### config.mk
export PLATFORM = asap7
export DESIGN_NAME = bist_pattern_generator_flat
export DESIGN_NICKNAME = d
export VERILOG_FILES = /design/src/rtl/bist_pattern_generator_if.sv /design/src/rtl/bist_pattern_generator.sv /design/src/flat_wrapper.sv
export SDC_FILE = /design/constraint.sdc
export NUM_CORES = 1
export LEC_CHECK = 0
export BUFFER_PORTS_ARGS = -buffer_cell BUFx4_ASAP7_75t_R
export CAP_MARGIN = 20
export CORE_MARGIN = 1
export CORE_UTILIZATION = 52
export CORNER = BC
export CTS_CLUSTER_SIZE = 40
export DETAILED_ROUTE_END_ITERATION = 12
export PLACE_DENSITY = 0.76
export SYNTH_ARGS = -nofsm -noshare
export SYNTH_HDL_FRONTEND = slang
export SYNTH_SLANG_ARGS = --single-unit
### constraint.sdc
# times in ps, capacitances in fF
create_clock -name clock -period 250 [get_ports clock]
set_input_delay 12.5 -clock clock [delete_from_list [all_inputs] [get_ports clock]]
set_output_delay 12.5 -clock clock [all_outputs]
set_load 1 [all_outputs]
### src/rtl/bist_pattern_generator_if.sv
// Control and stimulus bundle between a BIST sequencer (master) and the
// pattern generator (slave).
interface bist_pattern_generator_if #(
    parameter int WIDTH = 4,
    parameter int IDX_W = 5
);
    // Handshake: start is a level sampled only while the generator is idle
    // (busy=0); a run is acknowledged by busy rising with the misr_clear pulse,
    // and completion by done, which holds until the next accepted start.
    logic             start;
    logic             abort;
    logic             seed_load;
    logic [WIDTH-1:0] seed_in;
    logic [WIDTH-1:0] pattern;
    logic             pattern_valid;
    logic [IDX_W-1:0] pattern_index;
    logic             misr_clear;
    logic             misr_enable;
    logic             busy;
    logic             done;

    modport master (
        output start, abort, seed_load, seed_in,
        input  pattern, pattern_valid, pattern_index,
        input  misr_clear, misr_enable, busy, done
    );

    modport slave (
        input  start, abort, seed_load, seed_in,
        output pattern, pattern_valid, pattern_index,
        output misr_clear, misr_enable, busy, done
    );
endinterface

### src/rtl/bist_pattern_generator.sv
// Galois-LFSR BIST pattern generator sequencing the MISR clear/enable controls.
// Optional macro BIST_TPG_ALLZERO_EN appends an all-zero vector to every run.
module bist_pattern_generator #(
    parameter int               WIDTH         = 4,
    parameter logic [WIDTH-1:0] POLY          = 4'b0011,
    parameter logic [WIDTH-1:0] DEFAULT_SEED  = 4'b0001,
    parameter int               PATTERN_COUNT = 15,
    parameter int               CUT_LATENCY   = 1
) (
    input  logic                         clock,
    input  logic                         reset,
    bist_pattern_generator_if.slave      bus,
    output logic [2:0]                   state_dbg
);
    localparam int IDX_W = $clog2(PATTERN_COUNT + 2);
    localparam int FW    = (CUT_LATENCY < 2) ? 1 : $clog2(CUT_LATENCY + 1);
    localparam logic [IDX_W-1:0] LAST_IDX = IDX_W'(PATTERN_COUNT - 1);

    typedef enum logic [2:0] {
        S_IDLE  = 3'd0,
        S_CLEAR = 3'd1,
        S_RUN   = 3'd2,
        S_FLUSH = 3'd3,
        S_DONE  = 3'd4
    } state_t;

    state_t           state_q, state_d;
    logic [WIDTH-1:0] seed_q, seed_d;
    logic [WIDTH-1:0] lfsr_q, lfsr_d;
    logic [WIDTH-1:0] pattern_q, pattern_d;
    logic             valid_q, valid_d;
    logic [IDX_W-1:0] index_q, index_d;
    logic             clear_q, clear_d;
    logic             enable_q, enable_d;
    logic             busy_q, busy_d;
    logic             done_q, done_d;
    logic [FW-1:0]    flush_cnt_q, flush_cnt_d;
    logic             finish_run, go_done;

    function automatic logic [WIDTH-1:0] lfsr_step(input logic [WIDTH-1:0] q);
        logic [WIDTH-1:0] n;
        n[0] = q[WIDTH-1];
        for (int i = 1; i < WIDTH; i++) begin
            n[i] = q[i-1] ^ (q[WIDTH-1] & POLY[i]);
        end
        return n;
    endfunction

    always_comb begin
        state_d     = state_q;
        seed_d      = seed_q;
        lfsr_d      = lfsr_q;
        pattern_d   = pattern_q;
        valid_d     = valid_q;
        index_d     = index_q;
        clear_d     = 1'b0;
        enable_d    = enable_q;
        busy_d      = busy_q;
        done_d      = done_q;
        flush_cnt_d = flush_cnt_q;
        finish_run  = 1'b0;
        go_done     = 1'b0;

        case (state_q)
            S_IDLE, S_DONE: begin
                // An all-zero seed would lock the LFSR, so it is replaced.
                if (bus.seed_load) begin
                    seed_d = (bus.seed_in == '0) ? DEFAULT_SEED : bus.seed_in;
                end
                if (bus.start && !bus.abort) begin
                    state_d = S_CLEAR;
                    lfsr_d  = seed_d;
                    done_d  = 1'b0;
                    clear_d = 1'b1;
                    busy_d  = 1'b1;
                    index_d = '0;
                end
            end
            S_CLEAR: begin
                state_d   = S_RUN;
                pattern_d = lfsr_q;
                lfsr_d    = lfsr_step(lfsr_q);
                valid_d   = 1'b1;
                enable_d  = 1'b1;
                index_d   = '0;
            end
            S_RUN: begin
`ifdef BIST_TPG_ALLZERO_EN
                if (index_q == IDX_W'(PATTERN_COUNT)) begin
                    finish_run = 1'b1;
                end else if (index_q == LAST_IDX) begin
                    pattern_d = '0;
                    index_d   = index_q + 1'b1;
                end else begin
                    pattern_d = lfsr_q;
                    lfsr_d    = lfsr_step(lfsr_q);
                    index_d   = index_q + 1'b1;
                end
`else
                if (index_q == LAST_IDX) begin
                    finish_run = 1'b1;
                end else begin
                    pattern_d = lfsr_q;
                    lfsr_d    = lfsr_step(lfsr_q);
                    index_d   = index_q + 1'b1;
                end
`endif
            end
            S_FLUSH: begin
                if (flush_cnt_q == '0) begin
                    go_done = 1'b1;
                end else begin
                    flush_cnt_d = flush_cnt_q - 1'b1;
                end
            end
            default: state_d = S_IDLE;
        endcase

        if (finish_run) begin
            valid_d = 1'b0;
            if (CUT_LATENCY > 0) begin
                state_d     = S_FLUSH;
                flush_cnt_d = FW'(CUT_LATENCY - 1);
            end else begin
                go_done = 1'b1;
            end
        end

        if (go_done) begin
            state_d  = S_DONE;
            valid_d  = 1'b0;
            enable_d = 1'b0;
            busy_d   = 1'b0;
            done_d   = 1'b1;
        end

        // Abort only acts on an active run and wins over everything above.
        if (bus.abort && busy_q) begin
            state_d  = S_IDLE;
            valid_d  = 1'b0;
            enable_d = 1'b0;
            clear_d  = 1'b0;
            busy_d   = 1'b0;
            done_d   = 1'b0;
        end
    end

    always_ff @(posedge clock or posedge reset) begin
        if (reset) begin
            state_q     <= S_IDLE;
            seed_q      <= DEFAULT_SEED;
            lfsr_q      <= DEFAULT_SEED;
            pattern_q   <= '0;
            valid_q     <= 1'b0;
            index_q     <= '0;
            clear_q     <= 1'b0;
            enable_q    <= 1'b0;
            busy_q      <= 1'b0;
            done_q      <= 1'b0;
            flush_cnt_q <= '0;
        end else begin
            state_q     <= state_d;
            seed_q      <= seed_d;
            lfsr_q      <= lfsr_d;
            pattern_q   <= pattern_d;
            valid_q     <= valid_d;
            index_q     <= index_d;
            clear_q     <= clear_d;
            enable_q    <= enable_d;
            busy_q      <= busy_d;
            done_q      <= done_d;
            flush_cnt_q <= flush_cnt_d;
        end
    end

    assign bus.pattern       = pattern_q;
    assign bus.pattern_valid = valid_q;
    assign bus.pattern_index = index_q;
    assign bus.misr_clear    = clear_q;
    assign bus.misr_enable   = enable_q;
    assign bus.busy          = busy_q;
    assign bus.done          = done_q;
    assign state_dbg         = state_q;
endmodule

### src/flat_wrapper.sv
// flat-port wrapper written by rule: the top's interface ports become plain ports
module bist_pattern_generator_flat 
#(
    parameter int               WIDTH         = 4,
    parameter logic [WIDTH-1:0] POLY          = 4'b0011,
    parameter logic [WIDTH-1:0] DEFAULT_SEED  = 4'b0001,
    parameter int               PATTERN_COUNT = 15,
    parameter int               CUT_LATENCY   = 1
)
  (clock, reset, state_dbg, bus_start, bus_abort, bus_seed_load, bus_seed_in, bus_pattern, bus_pattern_valid, bus_pattern_index, bus_misr_clear, bus_misr_enable, bus_busy, bus_done);
  bist_pattern_generator_if #(.WIDTH(WIDTH)) bus_i ();
  input  logic clock;
  input  logic reset;
  output logic [2:0] state_dbg;
  input wire logic [$bits(bus_i.start)-1:0] bus_start;
  input wire logic [$bits(bus_i.abort)-1:0] bus_abort;
  input wire logic [$bits(bus_i.seed_load)-1:0] bus_seed_load;
  input wire logic [$bits(bus_i.seed_in)-1:0] bus_seed_in;
  output wire logic [$bits(bus_i.pattern)-1:0] bus_pattern;
  output wire logic [$bits(bus_i.pattern_valid)-1:0] bus_pattern_valid;
  output wire logic [$bits(bus_i.pattern_index)-1:0] bus_pattern_index;
  output wire logic [$bits(bus_i.misr_clear)-1:0] bus_misr_clear;
  output wire logic [$bits(bus_i.misr_enable)-1:0] bus_misr_enable;
  output wire logic [$bits(bus_i.busy)-1:0] bus_busy;
  output wire logic [$bits(bus_i.done)-1:0] bus_done;
  assign bus_i.start = bus_start;
  assign bus_i.abort = bus_abort;
  assign bus_i.seed_load = bus_seed_load;
  assign bus_i.seed_in = bus_seed_in;
  assign bus_pattern = bus_i.pattern;
  assign bus_pattern_valid = bus_i.pattern_valid;
  assign bus_pattern_index = bus_i.pattern_index;
  assign bus_misr_clear = bus_i.misr_clear;
  assign bus_misr_enable = bus_i.misr_enable;
  assign bus_busy = bus_i.busy;
  assign bus_done = bus_i.done;
  bist_pattern_generator #(.WIDTH(WIDTH), .POLY(POLY), .DEFAULT_SEED(DEFAULT_SEED), .PATTERN_COUNT(PATTERN_COUNT), .CUT_LATENCY(CUT_LATENCY)) u_core (.clock(clock), .reset(reset), .bus(bus_i), .state_dbg(state_dbg));
endmodule
==> impl_metrics.env, run 1 <==
export IMPL_drv_cap=0
export IMPL_yosysWarnings=1
export IMPL_fin_tns_setup_ps=0
export IMPL_fill_cells=214
export IMPL_critPathArrivalTime_ps=237
export IMPL_synth_top_area_frac=0.464
export IMPL_finish_utilization=0.675
export IMPL_hold_viol_final=0
export IMPL_drtAntennaViolNets=0
export IMPL_syn_cell_area_um2=20.4
export IMPL_routedWlPerCell_um=1.42
export IMPL_cp_required_ps=274
export IMPL_hold_class="in2reg"
export IMPL_finalCritPeriodShare=0.854
export IMPL_yosysMostFrequentCell="DFFASRHQNx1"
export IMPL_timing_fmax_mhz=4680
export IMPL_hold_buffers=2
export IMPL_rows=22
export IMPL_drive_above_1_share=0.347
export IMPL_place_gp_congestion=0.501
export IMPL_diodes=0
export IMPL_wl_um=336
export IMPL_synth_flop_cell="DFFASRHQNx1"
export IMPL_cts_tree="built"
export IMPL_max_slew_margin=0.517
export IMPL_die_w_um=8.27
export IMPL_grt_usage=0.0643
export IMPL_path_max_fanout=11
export IMPL_cts_setup_buffers=0
export IMPL_placedCellCount=231
export IMPL_worstMarginPinSlew_ps=155
export IMPL_synthCells=145
export IMPL_worst_setup_path_start_kind="register"
export IMPL_cts_htree_levels=1
export IMPL_grt_setup_unrepaired="false"
export IMPL_stdcell_area_um2=24.9
export IMPL_ctsResizeCount=0
export IMPL_drc=0
export IMPL_vias=1413
export IMPL_grt_pass1_vias=1272
export IMPL_critPathBufInv=1
export IMPL_worstSetupPathType="reg2reg"
export IMPL_yosys_area_top_type="DFFASRHQNx1"
export IMPL_start_util=0.553
export IMPL_nets=203
export IMPL_synthArstFlopShare=1.00
export IMPL_dr_pass1_iters=2
export IMPL_slowest_stage="DFFASRHQNx1"
export IMPL_clockRootBuffer="BUFx2"
export IMPL_max_vdd_ir_drop_v=0.00774
export IMPL_cts_num_sinks=25
export IMPL_min_period_ps=213
export IMPL_final_cell_count_no_fill=237
export IMPL_clock_skew_ps=3.51
export IMPL_crit_family="compound AO/OA/AOI/OAI gates"
export IMPL_leakagePower_nw=12.2
export IMPL_worstPathCellList="INVx2 -> AND3x4 -> AOI211x1 -> NAND2x1 -> OA21x2"
export IMPL_vias_per_cell=5.96
export IMPL_crit_path_end_kind="register"
export IMPL_dpl_cell_area_um2=24.5
export IMPL_drt_initial_drc_count=24
export IMPL_clockBufferDepth=2
export IMPL_numCtsBuffers=3
export IMPL_status="complete, no violations"
export IMPL_ios=26
export IMPL_syn_to_final_growth_pct=21.9
export IMPL_grt_start_max_net_pins=26
export IMPL_grt_overflow_total=0
export IMPL_grt_pass1_wl_um=556
export IMPL_synth_top_cells_by_count="25 x DFFASRHQNx1, 20 x INVx1, 14 x OA21x2, 12 x NAND2x1, 11 x AO21x1"
export IMPL_clk_pin_slew_ps=30
export IMPL_ys_types=32
export IMPL_post_dp_hpwl_um=272
export IMPL_critPathMaxStageDelay_ps=64
export IMPL_ys_seq_area_frac=0.464
export IMPL_ys_seq_elements=25
export IMPL_port_buffers=25
export IMPL_setup_viol=0
export IMPL_dieArea_um2=68.3
export IMPL_avgSynthCellArea_um2=0.141
export IMPL_p_per_area_nw_per_um2=29600
export IMPL_core_area_um2=36.9
export IMPL_ys_top_cells_by_area="DFFASRHQNx1 46%, OA21x2 7.0%, NAND2x1 5.1%"
export IMPL_clk_latency_ps=36
export IMPL_die_height_um=8.27
export IMPL_slew_violations=0
## registers in the layout, summed over array words and instances (netlist names)
name	cells
u_core.bus.busy	1
u_core.bus.done	1
u_core.seed_q	4
u_core.lfsr_q	4
u_core.bus.pattern	4
u_core.bus.misr_enable	1
u_core.bus.misr_clear	1
u_core.bus.pattern_index	5
u_core.bus.pattern_valid	1
u_core.state_dbg	3
## layout by cell type, fill, tap and decap left out, drive strengths merged
master     Yosys  layout
AOI21          4       4
OR5            1       1
OA21          14      14
AOI211         2       2
NOR3           1       1
XNOR2          1       1
AND2          10      10
AO221          1       1
OR2            3       3
OA211          1       1
BUF            7      31
OAI21          2       2
OAI22          1       1
OR4            1       1
XOR2           1       1
AO32           1       1
OR3            4       4
AND4           2       2
NAND2         12      12
AND5           1       1
AO21          12      12
TIEHI          1      25
INV           24      24
DFFASRHQN     25      25
NOR2           7       7
AND3           6       6
## through the flow
| stage | total power, mW | hold WS, ps | setup WS [ps] |
|---|---|---|---|
| 2_1_floorplan | 0.606 | 19.7 | 77.3 |
| 3_3_place_gp | 0.670 | 40.2 | 47.5 |
| 3_5_place_dp | 0.676 | 40.0 | 42.9 |
| 4_1_cts | 0.739 | 8.51 | 37.5 |
| 5_1_grt | 0.764 | 8.61 | 27.1 |
| 6_report | 0.735 | 8.27 | 36.5 |
## cell type report
class / count / area, µm² / share of cell area
clock buffer: 4 / 0.292 / 0.0117
multi-input combinational: 88 / 8.94 / 0.359
timing repair buffer: 27 / 2.70 / 0.108
sequential: 25 / 9.48 / 0.381
inverter: 24 / 1.11 / 0.0445
tap: 44 / 1.28 / 0.0516
tie: 25 / 1.09 / 0.0439
## metal layers
layer / wire (µm) / track usage / vias up / part of all wire
M7: 0 / 0 / - / 0
M6: 0 / 0 / 0 / 0
M5: 15 / 0.0226 / 0 / 0.045
M4: 29 / 0.0227 / 17 / 0.086
M3: 162 / 0.124 / 85 / 0.48
M2: 127 / 0.146 / 769 / 0.38
M1: - / - / 542 / -
## report_power, final
part / total [mW] / switching (mW) / leakage (nW) / internal (mW)
Combinational: 0.391 / 0.174 / 9.14 / 0.217
Sequential: 0.279 / 0.0580 / 2.84 / 0.221
Clock: 0.0653 / 0.0438 / 0.174 / 0.0215
Total: 0.735 / 0.276 / 12.2 / 0.460
## worst paths after layout
check / from / endpoint / slack [ps] / cells past startpoint
max: u_core.state_dbg[1] / u_core.lfsr_q[0] / 37 / 5
min: bus_seed_load / u_core.seed_q[0] / 8 / 4
max reg2reg: u_core.state_dbg[1] / u_core.lfsr_q[0] / 37 / 5
min reg2reg: u_core.lfsr_q[2] / u_core.bus.pattern[2] / 46 / 1
max in group asynchronous: reset / u_core.lfsr_q[0] / 178 / 2
min in group asynchronous: reset / u_core.bus.pattern_index[1] / 15 / 2
## tightest hold or removal path, cell delays in order
cell	delay [ps]
BUFx4	19
INVx1	9
OAI21x1	6
OA21x2	12
## logic make-up after synthesis
family / share of synthesized area
buffers and inverters: 0.0957
XOR/XNOR: 0.0157
AO/OA/AOI/OAI: 0.199
other: 0.00214
AND/OR/NAND/NOR: 0.223
flip-flops: 0.464
No activity file was read; power rests on OpenSTA's default activity.
==> run 2, diff against run 1 <==
- MAX_ROUTING_LAYER: default -> M5
==> impl_metrics.env, run 2 (synthesis gave the netlist of run 1 again) <==
export IMPL_grt_start_max_net_pins=26
export IMPL_clock_skew_ps=3.39
export IMPL_leakagePower_nw=12.3
export IMPL_rows=22
export IMPL_hold_viol_final=0
export IMPL_grt_util_m4=0.0203
export IMPL_diodes=0
export IMPL_timing_fmax_mhz=4630
export IMPL_core_area_um2=36.9
export IMPL_dpl_cell_area_um2=24.5
export IMPL_grt_pass1_vias=1296
export IMPL_drc=0
export IMPL_finalCritPeriodShare=0.863
export IMPL_use_m2=0.146
export IMPL_worstMarginPinSlew_ps=153
export IMPL_cts_setup_buffers=0
export IMPL_dr_pass1_iters=2
export IMPL_timing_rr_start="u_core.state_dbg[1]"
export IMPL_grt_setup_unrepaired="false"
export IMPL_busiest_layer="M2"
export IMPL_wl_um=343
export IMPL_reg2reg_depth=5
export IMPL_nets=203
export IMPL_ios=26
export IMPL_cts_tree="built"
export IMPL_reg2reg_slack_ps=34
export IMPL_critPathArrivalTime_ps=240
export IMPL_grt_overflow_total=0
export IMPL_max_vdd_ir_drop_v=0.00675
export IMPL_largest_reg_flops=5
export IMPL_vias_per_cell=5.82
export IMPL_syn_to_final_growth_pct=22.7
export IMPL_clk_pin_slew_ps=31
export IMPL_multiInputGateArea_um2=8.94
export IMPL_slew_violations=0
export IMPL_status="complete, no violations"
export IMPL_vias=1380
export IMPL_grt_usage=0.0868
export IMPL_fin_tns_setup_ps=0
export IMPL_die_height_um=8.27
export IMPL_fill_cells=197
export IMPL_min_from="bus_seed_load"
export IMPL_clk_latency_ps=37
export IMPL_worst_setup_path_start_kind="register"
export IMPL_drt_initial_drc_count=14
export IMPL_port_buffers=25
export IMPL_setup_viol=0
export IMPL_hold_class="in2reg"
export IMPL_place_gp_congestion=0.556
export IMPL_crit_path_end_kind="register"
export IMPL_numCtsBuffers=3
export IMPL_clockBufferDepth=2
export IMPL_post_dp_hpwl_um=277
export IMPL_mostFrequentLayoutCells="25 x BUFx4, 25 x DFFASRHQNx1, 25 x TIEHIx1, 20 x INVx1, 14 x OA21x2"
export IMPL_reg2reg_to="u_core.lfsr_q[0]"
export IMPL_stdcell_area_um2=25.0
export IMPL_die_w_um=8.27
export IMPL_max_slew_margin=0.523
export IMPL_cts_htree_levels=1
export IMPL_path_max_fanout=11
export IMPL_min_period_ps=216
export IMPL_clockRootBuffer="BUFx2"
export IMPL_cp_required_ps=274
export IMPL_worstHoldEndpoint="u_core.seed_q[0]"
export IMPL_routedWlPerCell_um=1.45
export IMPL_drive_above_1_share=0.347
export IMPL_drv_cap=0
export IMPL_start_util=0.553
export IMPL_dieArea_um2=68.3
export IMPL_m3_usage=0.132
export IMPL_drtAntennaViolNets=0
export IMPL_hold_depth=4
export IMPL_regArea_um2=9.48
export IMPL_worstSetupPathType="reg2reg"
export IMPL_cts_num_sinks=25
export IMPL_p_per_area_nw_per_um2=30400
export IMPL_grt_pass1_wl_um=577
## run 2: cell count changes in the layout (fill, tap and decap cells not counted)
cell,delta
BUFx12,+1
BUFx2,-1
## run 2: worst max path at each step
stage / depth (start not counted) / slack (ps) / startpoint / end
floorplan: 6 / 77 / u_core.bus.pattern_index[0] / u_core.bus.pattern_index[2]
global placement: 5 / 47 / u_core.state_dbg[1] / u_core.lfsr_q[0]
detailed placement: 5 / 43 / u_core.state_dbg[1] / u_core.lfsr_q[3]
CTS: 5 / 36 / u_core.state_dbg[1] / u_core.lfsr_q[0]
global route: 5 / 25 / u_core.state_dbg[1] / u_core.lfsr_q[0]
finish: 5 / 34 / u_core.state_dbg[1] / u_core.lfsr_q[0]
## run 2: per-layer routing
metal,share of wire,routed length [µm]
M7,0,0
M4,0.087,30
M6,0,0
M3,0.49,169
M2,0.37,128
M5,0.041,14
## run 2: where the power goes
part           internal [mW]  switching, mW
Sequential             0.221         0.0580
Combinational          0.217          0.176
Clock                 0.0437         0.0455
## run 2: metrics by stage
step | hold slack, ps | cells | power (mW) | utilization | setup slack [ps]
after floorplan | 19.7 | 169 | 0.606 | - | 77.3
after global placement | 40.2 | 231 | 0.670 | 0.663 | 47.5
after detailed placement | 40.1 | 231 | 0.677 | 0.663 | 42.7
after CTS | 7.35 | 237 | 0.765 | 0.679 | 36.2
after global routing | 6.44 | 237 | 0.790 | 0.679 | 25.1
final | 7.16 | 237 | 0.761 | 0.679 | 34.2
## run 2: what timing repair did
action	in CTS	in global routing
gates resized for setup	0	0
hold buffers	2	0
endpoints found under the hold margin	5	0
## run 2: layout make-up
type / count / area share
clock buffers: 4 / 0.0180
inverters: 24 / 0.0442
multi-input cells: 88 / 0.357
flip-flops and latches: 25 / 0.378
well taps: 44 / 0.0512
tie cells: 25 / 0.0437
repair buffers: 27 / 0.108
## run 2: critical path, stage by stage, from the launching register on
cell	delay (ps)
DFFASRHQNx1	64
INVx2	14
AND3x4	28
AOI211x1	53
NAND2x1	21
OA21x2	18
==> run 3, diff against run 2 <==
- clock period: 250 -> 215 ps (I/O delays scaled with it)
==> impl_metrics.env, run 3 (synthesis gave the netlist of run 1 again) <==
export IMPL_clk_latency_ps=36
export IMPL_clockRootBuffer="BUFx2"
export IMPL_min_period_ps=188
export IMPL_crit_family="flip-flops"
export IMPL_drc=0
export IMPL_vias_per_cell=5.76
export IMPL_worstPathCellList="INVx2 -> AND3x4 -> AOI211x1 -> BUFx3 -> NAND2x1 -> OA21x2"
export IMPL_min_from="bus_seed_load"
export IMPL_hold_buffers=4
export IMPL_cts_htree_levels=1
export IMPL_cts_num_sinks=25
export IMPL_clk_pin_slew_ps=29
export IMPL_cp_required_ps=239
export IMPL_timing_rr_start="u_core.state_dbg[1]"
export IMPL_largest_reg_flops=5
export IMPL_timing_fmax_mhz=5310
export IMPL_worstSetupPathType="reg2reg"
export IMPL_hold_class="in2reg"
export IMPL_vias=1387
export IMPL_dr_pass1_iters=2
export IMPL_hold_depth=4
export IMPL_grt_setup_unrepaired="false"
export IMPL_ios=26
export IMPL_drtAntennaViolNets=0
export IMPL_critPathBufInv=2
export IMPL_grt_pass1_vias=1320
export IMPL_rows=22
export IMPL_drt_initial_drc_count=19
export IMPL_worst_setup_path_start_kind="register"
export IMPL_slew_violations=0
export IMPL_start_util=0.553
export IMPL_die_w_um=8.27
export IMPL_hold_viol_final=0
export IMPL_port_buffers=25
export IMPL_ctsResizeCount=0
export IMPL_mostFrequentLayoutCells="25 x BUFx4, 25 x DFFASRHQNx1, 25 x TIEHIx1, 20 x INVx1, 14 x OA21x2"
export IMPL_leakagePower_nw=12.4
export IMPL_grt_overflow_total=0
export IMPL_fin_tns_setup_ps=0
export IMPL_cts_setup_buffers=0
export IMPL_max_slew_margin=0.789
export IMPL_place_gp_congestion=0.555
export IMPL_worstMarginPinSlew_ps=67.7
export IMPL_grt_pass1_wl_um=573
export IMPL_die_height_um=8.27
export IMPL_dieArea_um2=68.3
export IMPL_crit_path_end_kind="register"
export IMPL_syn_to_final_growth_pct=23.5
export IMPL_post_dp_hpwl_um=274
export IMPL_path_max_fanout=11
export IMPL_grt_usage=0.0850
export IMPL_wl_um=335
export IMPL_finalCritPeriodShare=0.876
export IMPL_core_area_um2=36.9
export IMPL_critPathArrivalTime_ps=212
export IMPL_diodes=0
export IMPL_slowest_stage="DFFASRHQNx1"
export IMPL_routedWlPerCell_um=1.39
export IMPL_drive_above_1_share=0.360
export IMPL_max_vdd_ir_drop_v=0.00847
export IMPL_clock_skew_ps=3.17
export IMPL_nets=207
export IMPL_reg2reg_depth=6
export IMPL_status="complete, no violations"
export IMPL_reg2reg_to="u_core.lfsr_q[3]"
export IMPL_setup_viol=0
export IMPL_power_mw=0.860
export IMPL_numCtsBuffers=3
export IMPL_worstHoldEndpoint="u_core.seed_q[0]"
export IMPL_cts_tree="built"
export IMPL_clockBufferDepth=2
export IMPL_p_per_area_nw_per_um2=34100
export IMPL_reg2reg_slack_ps=27
export IMPL_grt_start_max_net_pins=17
export IMPL_drv_cap=0
export IMPL_critPathMaxStageDelay_ps=64
==> run 3: worst max path at each step <==
stage,cells past startpoint,end,slack [ps],startpoint
after floorplan,6,u_core.bus.pattern_index[2],42,u_core.bus.pattern_index[0]
after global placement,6,u_core.lfsr_q[3],37,u_core.state_dbg[1]
after detailed placement,6,u_core.lfsr_q[3],33,u_core.state_dbg[1]
after CTS,6,u_core.lfsr_q[3],28,u_core.state_dbg[1]
after global routing,6,u_core.lfsr_q[1],21,u_core.state_dbg[1]
final,6,u_core.lfsr_q[3],27,u_core.state_dbg[1]
==> run 3: power breakdown <==
group / internal, mW / switching (mW)
Combinational: 0.256 / 0.204
Clock: 0.0250 / 0.0502
Sequential: 0.257 / 0.0677
Total: 0.538 / 0.322
==> run 3: layout make-up <==
type | instances | area, µm²
sequential | 25 | 9.48
inverter | 24 | 1.11
timing repair buffer | 31 | 3.02
tie | 25 | 1.09
multi-input combinational | 88 | 8.94
tap | 44 | 1.28
clock buffer | 4 | 0.292
fill | 195 | 11.7
==> run 3: tightest hold or removal path, stage by stage <==
cell and delay [ps]:
BUFx4 19, INVx1 9, OAI21x1 6, OA21x2 12
==> run 3: layer usage <==
| layer | global-route usage | up-vias | routed length [µm] | part of all wire |
|---|---|---|---|---|
| M5 | 0.0245 | 0 | 13 | 0.039 |
| M6 | - | 0 | 0 | 0 |
| M7 | - | - | 0 | 0 |
| M3 | 0.125 | 65 | 165 | 0.49 |
| M4 | 0.0147 | 18 | 22 | 0.066 |
| M1 | - | 550 | - | - |
| M2 | 0.155 | 754 | 134 | 0.40 |
==> run 3: stage by stage <==
stage | area, µm² | setup slack (ps) | utilization | std cells | hold slack [ps]
after floorplan | 21.5 | 42.3 | - | 169 | 17.9
after global placement | 24.6 | 36.5 | 0.668 | 233 | 30.2
after detailed placement | 24.6 | 32.6 | 0.668 | 233 | 30.5
after CTS | 25.2 | 27.8 | 0.683 | 241 | 5.67
after global routing | 25.2 | 21.3 | 0.683 | 241 | 6.32
final | 25.2 | 26.6 | 0.683 | 241 | 6.64
